`config.mk`:
```
export PLATFORM = ihp-sg13g2
export DESIGN_NAME = tdm_demux_flat
export DESIGN_NICKNAME = d
export VERILOG_FILES = /design/src/rtl/tdm_demux_if.sv /design/src/rtl/tdm_demux.sv /design/src/flat_wrapper.sv
export SDC_FILE = /design/constraint.sdc
export NUM_CORES = 1
export LEC_CHECK = 0
export BUFFER_PORTS_ARGS = -buffer_cell sg13g2_buf_2
export CAP_MARGIN = 5
export CORE_MARGIN = 20
export CORE_UTILIZATION = 51
export DETAILED_ROUTE_END_ITERATION = 6
export PLACE_DENSITY = 0.78
export SKIP_LAST_GASP = 1
export SLEW_MARGIN = 40
export SYNTH_ARGS = -nofsm -noshare
export SYNTH_HDL_FRONTEND = slang
export SYNTH_SLANG_ARGS = --single-unit
```
`constraint.sdc`:
```
create_clock -name clk -period 1.5 [get_ports clk]
set_input_delay 0.45 -clock clk [delete_from_list [all_inputs] [get_ports clk]]
set_output_delay 0.45 -clock clk [all_outputs]
set_load 0.05 [all_outputs]
```
`src/rtl/tdm_demux_if.sv`:
```
// Link-side bundle for the TDM demultiplexer: serial input beat plus the parallel per-channel outputs.
interface tdm_demux_if #(
  parameter int N_CH = 4,
  parameter int W    = 8
);
  logic              in_valid;
  logic              in_sof;
  logic [W-1:0]      in_data;
  logic [N_CH*W-1:0] out_data;
  logic [N_CH-1:0]   out_valid;
  logic              frame_done;
  logic              sync_err;
  logic              locked;

  modport master (
    output in_valid, in_sof, in_data,
    input  out_data, out_valid, frame_done, sync_err, locked
  );

  modport slave (
    input  in_valid, in_sof, in_data,
    output out_data, out_valid, frame_done, sync_err, locked
  );
endinterface

```
`src/rtl/tdm_demux.sv`:
```
// Locks to a TDM frame (ch0 flagged by in_sof) and fans each sample out to a held per-channel slot.
// Latency: 1 cycle from accepted beat to out_data/out_valid/frame_done/sync_err.
// Backpressure: none; every in_valid beat is consumed or discarded in its own cycle.
module tdm_demux #(
  parameter int N_CH = 4,
  parameter int W    = 8
) (
  input  logic        clk,
  input  logic        rst,
  tdm_demux_if.slave  bus
);
  localparam int             CW   = $clog2(N_CH);
  localparam logic [CW-1:0]  LAST = CW'(N_CH - 1);

  typedef enum logic {HUNT = 1'b0, LOCK = 1'b1} state_t;

  state_t            state_q, state_d;
  logic [CW-1:0]     ch_q, ch_d;
  logic [CW-1:0]     slot;
  logic              wr;
  logic              err;
  logic [N_CH*W-1:0] data_q;
  logic [N_CH-1:0]   strobe_q;
  logic              done_q;
  logic              err_q;

  always_comb begin
    state_d = state_q;
    ch_d    = ch_q;
    slot    = ch_q;
    wr      = 1'b0;
    err     = 1'b0;
    if (bus.in_valid) begin
      case (state_q)
        HUNT: begin
          if (bus.in_sof) begin
            wr      = 1'b1;
            slot    = '0;
            ch_d    = CW'(1);
            state_d = LOCK;
          end
        end
        LOCK: begin
          if (bus.in_sof) begin
            // An early SOF restarts the frame; the truncated one never reports done.
            wr   = 1'b1;
            slot = '0;
            ch_d = CW'(1);
            err  = (ch_q != '0);
          end else if (ch_q != '0) begin
            wr   = 1'b1;
            ch_d = (ch_q == LAST) ? '0 : ch_q + CW'(1);
          end else begin
            err     = 1'b1;
            state_d = HUNT;
          end
        end
        default: state_d = HUNT;
      endcase
    end
  end

  always_ff @(posedge clk or posedge rst) begin
    if (rst) begin
      state_q  <= HUNT;
      ch_q     <= '0;
      data_q   <= '0;
      strobe_q <= '0;
      done_q   <= 1'b0;
      err_q    <= 1'b0;
    end else begin
      state_q <= state_d;
      ch_q    <= ch_d;
      err_q   <= err;
      done_q  <= wr && (slot == LAST);
      for (int c = 0; c < N_CH; c++) begin
        strobe_q[c] <= wr && (slot == CW'(c));
        if (wr && (slot == CW'(c)))
          data_q[c*W +: W] <= bus.in_data;
      end
    end
  end

  assign bus.out_data   = data_q;
  assign bus.out_valid  = strobe_q;
  assign bus.frame_done = done_q;
  assign bus.sync_err   = err_q;
  assign bus.locked     = (state_q == LOCK);
endmodule

```
`src/flat_wrapper.sv`:
```
// flat-port wrapper written by rule: the top's interface ports become plain ports
module tdm_demux_flat 
#(
  parameter int N_CH = 4,
  parameter int W    = 8
)
  (clk, rst, bus_in_valid, bus_in_sof, bus_in_data, bus_out_data, bus_out_valid, bus_frame_done, bus_sync_err, bus_locked);
  tdm_demux_if #(.N_CH(N_CH), .W(W)) bus_i ();
  input  logic clk;
  input  logic rst;
  input wire logic [$bits(bus_i.in_valid)-1:0] bus_in_valid;
  input wire logic [$bits(bus_i.in_sof)-1:0] bus_in_sof;
  input wire logic [$bits(bus_i.in_data)-1:0] bus_in_data;
  output wire logic [$bits(bus_i.out_data)-1:0] bus_out_data;
  output wire logic [$bits(bus_i.out_valid)-1:0] bus_out_valid;
  output wire logic [$bits(bus_i.frame_done)-1:0] bus_frame_done;
  output wire logic [$bits(bus_i.sync_err)-1:0] bus_sync_err;
  output wire logic [$bits(bus_i.locked)-1:0] bus_locked;
  assign bus_i.in_valid = bus_in_valid;
  assign bus_i.in_sof = bus_in_sof;
  assign bus_i.in_data = bus_in_data;
  assign bus_out_data = bus_i.out_data;
  assign bus_out_valid = bus_i.out_valid;
  assign bus_frame_done = bus_i.frame_done;
  assign bus_sync_err = bus_i.sync_err;
  assign bus_locked = bus_i.locked;
  tdm_demux #(.N_CH(N_CH), .W(W)) u_core (.clk(clk), .rst(rst), .bus(bus_i));
endmodule
```
==> reports/results.tsv, run 1 <==
stage	metric	value	unit
floorplanning	core area	0.00534	mm²
timing	final setup violation count	0	
clock_network	clock tree buffer depth	2	
finish	fin cells	167	
timing	max-fanout violation count	0	
drt	DRT iter0 DRCs	45	
clock_network	post-CTS setup buffers	0	
clock_network	Worst-path clk slew	0.04	ns
timing	Rel. slew slack	91.1	%
worst_setup_path	Slowest cell on crit path	dfrbpq_1	
drt	routed vias/inst	5.78	
clock_network	worst skew pair latency	0.22	ns
timing	final worst setup slack	0.416	ns
grt	largest net degree at the start of global routing	9	
synth	count of mapped cells out of synthesis	99	
power_and_ir_drop	VDD IR max	0.00243	V
clock_network	TritonCTS clock tree	built	
worst_setup_path	Critical Path End Type	output pin	
clock_network	Inserted Clock Buffers	9	
power_and_ir_drop	Lkg Pwr	142	nW
synth	Seq cells post-synth	40	
drt	post-route ant nets	0	
worst_setup_path	Critical Path AT	0.63	ns
power_and_ir_drop	PwrDens	1050	mW/mm²
timing	Final Hold Fails	0	
timing	Final period util	72.3	%
floorplanning	# Taps	0	
timing	Period minus WS final	1.08	ns
floorplanning	initial cell density of the core	53.3	%
synth	synthesized cell area	0.00285	mm²
synth	YS warnings	1	
timing	worst slew pin tran	0.224	ns
floorplanning	Row Count	19	
timing	unrepaired setup endpoints after global routing	no	
clock_network	H-tree levels	3	
worst_setup_path	CP peak stage delay	0.24	ns
finish	layout cell share with drive strength beyond 1	39.5	%
grt	grt ovf	0	
flow_run	MaxCap Viol Count	0	
floorplanning	io pins	51	
drt	routed wire length	5.20	mm
finish	fin nets	181	
place	DPL Wire Length	4.17	mm
worst_setup_path	Worst Path Buf+Inv	1	
hold_path	worst hold-check path type	flip-flop to flip-flop	
drt	Metal3 WL post-DR	2.36	mm
worst_setup_path	crit start category	flip-flop	
drt	vias	966	
place	Placed Cells	158	
finish	fin util	64.6	%
synth	register area share after synthesis	68.8	%
drt	WL Metal4	42	µm
drt	Pre-antenna DRT Iters	4	
synth	syn avg cell area	28.8	µm²
timing	Final TNS setup	0	ns
synth	syn_nets	111	
drt	Routed WL per cell	31.1	µm
worst_setup_path	Required @ worst endpoint	1.05	ns
grt	GRT Util Overall	5.98	%
timing	Layout Skew	0.00381	ns
timing	Min Hold Slack	0.319	ns
drt	DRC	0	
worst_setup_path	Crit path max-delay family	flip-flops	
clock_network	root buf cell	buf_4	
clock_network	post-CTS resize count	0	
timing	f_max	922	MHz
drt	Metal2 Routed Length	2.80	mm
timing	Max Slew Vio Count	0	
worst_setup_path	Worst Path Max Fanout	5	
finish	Diodes inserted	0	
place	Placer Congestion	0.486	
place	IO buf count	50	
synth	Unique masters post-synth	16	
floorplanning	DIE HEIGHT	115	µm
clock_network	# clock sinks	40	
grt	antenna violations before repair	0	
worst_setup_path	CP Class	flip-flop to output pin	
finish	Area Growth Syn to Fin	21.2	%
outcome	status	completed	
floorplanning	die area	0.0132	mm²
grt	first-pass GRT wire length	7.93	mm
finish	layout filler cell count	254	
grt	vias in the first global route	1112	
clock_network	hold_buf cts	0	
worst_setup_path	worst-path cell chain	buf_2	
place	Place WS	0.187	ns
floorplanning	DIE WIDTH	115	µm
cells in the mapped netlist:
master	instances	area share, %
nor4_2	3	2.3
dfrbpq_1	40	69
buf_8	3	2.5
a21o_1	1	0.45
nor2_1	2	0.51
nand2b_1	1	0.32
xnor2_1	1	0.51
nor2b_1	1	0.32
nand2_1	3	0.76
nand2_2	1	0.38
a21oi_1	2	0.64
inv_1	5	0.96
buf_1	1	0.25
mux2_1	32	20
o21ai_1	2	0.64
buf_2	1	0.32
routing by layer:
layer / up-vias / global-route usage (%) / part of all wire, %
Metal1: 510 / - / -
Metal2: 444 / 15.0 / 54
Metal3: 12 / 9.56 / 45
Metal4: 0 / 0 / 0.81
Metal5: - / 0 / 0
logic make-up after synthesis:
kind of cell	synth area share (%)
xor+xnor	0.510
buf+inv	4.01
flops	68.8
simple gates	4.59
compound gates	1.72
mux	20.4
worst paths after layout:
path                                                       end  slack, ns                                from  cells after the start
min in group asynchronous    u_core.bus.out_valid[1]$_DFF_PP0_       0.58                                 rst                      2
min reg2reg                 u_core.bus.out_data[5]$_DFFE_PP0P_       0.32  u_core.bus.out_data[5]$_DFFE_PP0P_                      1
max reg2reg                u_core.bus.out_data[14]$_DFFE_PP0P_       0.46          u_core.ch_q[0]$_DFFE_PP0P_                      4
min                         u_core.bus.out_data[5]$_DFFE_PP0P_       0.32  u_core.bus.out_data[5]$_DFFE_PP0P_                      1
max in group asynchronous  u_core.bus.out_data[12]$_DFFE_PP0P_       0.60                                 rst                      4
max                                                 bus_locked       0.42       u_core.bus.locked$_DFFE_PP0P_                      1
stage by stage:
| step | power (mW) | area, µm² |
|---|---|---|
| finish | 3.62 | 3450 |
| CTS | 3.65 | 3450 |
| floorplan | 2.84 | 2850 |
| detailed placement | 3.21 | 3320 |
| global route | 3.76 | 3450 |
| global placement | 3.19 | 3320 |
cells in the final DEF (no fill, tap or decap), types with 2 or more instances in the layout:
cell      synthesis  layout
a21oi_1           2       2
buf_1             1      11
buf_2             1      53
buf_4             0       9
dfrbpq_1         40      40
inv_1             5       5
mux2_1           32      32
nand2_1           3       3
nor2_1            2       2
nor4_2            3       3
o21ai_1           2       2
registers in the layout, indices dropped and copies added, names as in the netlist:
register,flops
u_core.bus.sync_err,1
u_core.bus.out_data,32
u_core.bus.out_valid,3
u_core.bus.locked,1
u_core.ch_q,2
u_core.bus.frame_done,1
where the power goes:
part	internal [mW]	total (mW)	switching [mW]
Combinational	0.370	1.13	0.763
Clock	0.219	0.441	0.222
Sequential	1.92	2.04	0.124
layout make-up:
cell class	count	area, µm²	area share (%)
inverter	5	27.2	0.788
sequential	40	1960	56.8
clock buffer	9	131	3.78
multi-input combinational	49	775	22.4
timing repair buffer	64	561	16.2
(Power assumes the default switching activity.)
==> inputs of run 2 (changes only) <==
clock period = 1.12 ns   (was 1.5 ns; I/O delays follow)
==> run 2 against run 1 <==
  * Die area did not move
  * Clock power rose by 33%
  * Critical path depth rose by 3
  * Critical path type is now flip-flop to flip-flop
  * Largest power group unchanged
  * Highest routed layer unchanged
==> reports/results.tsv, run 2 (same netlist as run 1, synthesis figures left out) <==
stage	metric	value	unit
outcome	status	completed	
worst_setup_path	R2R depth	4	
finish	number of flip-flops in the largest register	32	
power_and_ir_drop	Lkg Pwr	142	nW
drt	Pre-antenna DRT Iters	4	
finish	most frequent cells in the layout	54 x buf_2, 40 x dfrbpq_1, 32 x mux2_1	
clock_network	hold_buf cts	0	
worst_setup_path	Worst R2R Setup Slack	0.15	ns
floorplanning	die area	0.0132	mm²
floorplanning	Row Count	19	
drt	post-route ant nets	0	
timing	f_max	1030	MHz
drt	routed wire length	5.17	mm
finish	fin util	65.4	%
worst_setup_path	CP peak stage delay	0.25	ns
drt	Metal2 Routed Length	2.74	mm
drt	Metal3 WL post-DR	2.40	mm
finish	Area Growth Syn to Fin	22.7	%
drt	vias	948	
place	IO buf count	50	
finish	fin nets	180	
clock_network	H-tree levels	3	
drt	DRT iter0 DRCs	36	
timing	Final period util	86.6	%
worst_setup_path	Worst Path Max Fanout	6	
worst_setup_path	Critical Path End Type	flip-flop	
power_and_ir_drop	Final Power	4.85	mW
timing	max-fanout violation count	0	
worst_setup_path	Crit Reg-Reg Startpoint	u_core.ch_q[0]$_DFFE_PP0P_	
timing	Layout Skew	0.00313	ns
worst_setup_path	worst-path cell chain	inv_1 > nor4_2 > buf_2 > mux2_1	
hold_path	hold path depth	1	
clock_network	post-CTS setup buffers	0	
drt	Routed WL per cell	31.1	µm
clock_network	clock tree buffer depth	2	
timing	final worst setup slack	0.150	ns
power_and_ir_drop	PwrDens	1390	mW/mm²
worst_setup_path	crit start category	flip-flop	
timing	Rel. slew slack	93.3	%
drt	Top Metal Used	Metal4	
worst_setup_path	CP Class	flip-flop to flip-flop	
place	DPL Wire Length	4.11	mm
worst_setup_path	end of the worst register-to-register path	u_core.bus.out_data[24]$_DFFE_PP0P_	
drt	routed vias/inst	5.71	
worst_setup_path	Critical Path AT	1.07	ns
clock_network	root buf cell	buf_4	
timing	Final Hold Fails	0	
clock_network	post-CTS resize count	0	
floorplanning	DIE WIDTH	115	µm
drt	DRC	0	
floorplanning	DIE HEIGHT	115	µm
grt	first-pass GRT wire length	7.83	mm
clock_network	Worst-path clk slew	0.04	ns
worst_setup_path	Slowest cell on crit path	dfrbpq_1	
floorplanning	# Taps	0	
clock_network	TritonCTS clock tree	built	
grt	GRT Util Overall	5.77	%
grt	antenna violations before repair	0	
timing	Period minus WS final	0.970	ns
finish	commonest non-fill, non-tap cell in the layout	buf_2	
timing	unrepaired setup endpoints after global routing	no	
power_and_ir_drop	VDD IR max	0.00713	V
drt	WL Metal4	31	µm
timing	worst slew pin tran	0.168	ns
finish	layout cell share with drive strength beyond 1	43.4	%
finish	Design Area, Final	0.00350	mm²
place	Place WS	-0.00462	ns
place	placed inst area	0.00337	mm²
clock_network	worst skew pair latency	0.22	ns
grt	largest net degree at the start of global routing	9	
hold_path	Hold Path End	u_core.bus.out_data[29]$_DFFE_PP0P_	
clock_network	Inserted Clock Buffers	9	
worst_setup_path	Required @ worst endpoint	1.22	ns
hold_path	worst hold-check path type	flip-flop to flip-flop	
finish	Diodes inserted	0	
grt	vias in the first global route	1098	
place	Placer Congestion	0.477	
floorplanning	core area	0.00534	mm²
floorplanning	initial cell density of the core	53.3	%
grt	grt ovf	0	
clock_network	# clock sinks	40	
timing	Max Slew Vio Count	0	
timing	final setup violation count	0	
flow_run	MaxCap Viol Count	0	
hold_path	worst hold start	u_core.bus.out_data[29]$_DFFE_PP0P_	
floorplanning	io pins	51	
run 2: cell count changes in the layout (fill, tap and decap cells not counted), sizes merged:
cell and change:
buf -1
run 2: how the worst max path moves through the flow:
stage | start | end
3_5_place_dp | bus_in_valid | u_core.bus.out_data[24]$_DFFE_PP0P_
3_3_place_gp | bus_in_valid | u_core.bus.out_data[22]$_DFFE_PP0P_
2_1_floorplan | u_core.bus.locked$_DFFE_PP0P_ | u_core.bus.out_data[10]$_DFFE_PP0P_
4_1_cts | u_core.bus.locked$_DFFE_PP0P_ | bus_locked
5_1_grt | u_core.bus.locked$_DFFE_PP0P_ | u_core.bus.out_data[28]$_DFFE_PP0P_
6_report | u_core.ch_q[0]$_DFFE_PP0P_ | u_core.bus.out_data[24]$_DFFE_PP0P_
run 2: critical path, delay by kind of cell (launching register included):
kind / cells / cell delay, ns
buf+inv: 2 / 0.26
mux: 1 / 0.18
simple gates: 1 / 0.17
flops: 1 / 0.25
run 2: per-layer routing:
| metal | up-vias | GRT usage (%) |
|---|---|---|
| Metal2 | 431 | 14.4 |
| Metal1 | 513 | - |
| Metal4 | 0 | 0 |
| Metal5 | - | 0 |
| Metal3 | 4 | 9.31 |
run 2: per-stage QoR:
stage | hold slack, ns | setup TNS (ns) | cells
finish | 0.317 | 0 | 166
CTS | 0.320 | 0 | 166
global placement | 0.307 | -0.00294 | 157
global route | 0.319 | 0 | 166
floorplan | 0.313 | 0 | 99
detailed placement | 0.309 | -0.00462 | 157
run 2: report_power, final:
group	total, mW	internal [mW]	switching, mW
sequential	2.74	2.57	0.169
combinational	1.52	0.503	1.01
clock	0.588	0.294	0.294
run 2: final cells by class:
cell class / instances / area, µm²
flip-flops and latches: 40 / 1960
multi-input cells: 49 / 775
repair buffers: 63 / 602
fillers: 241 / 1850
inverters: 5 / 29.0
clock buffers: 9 / 131
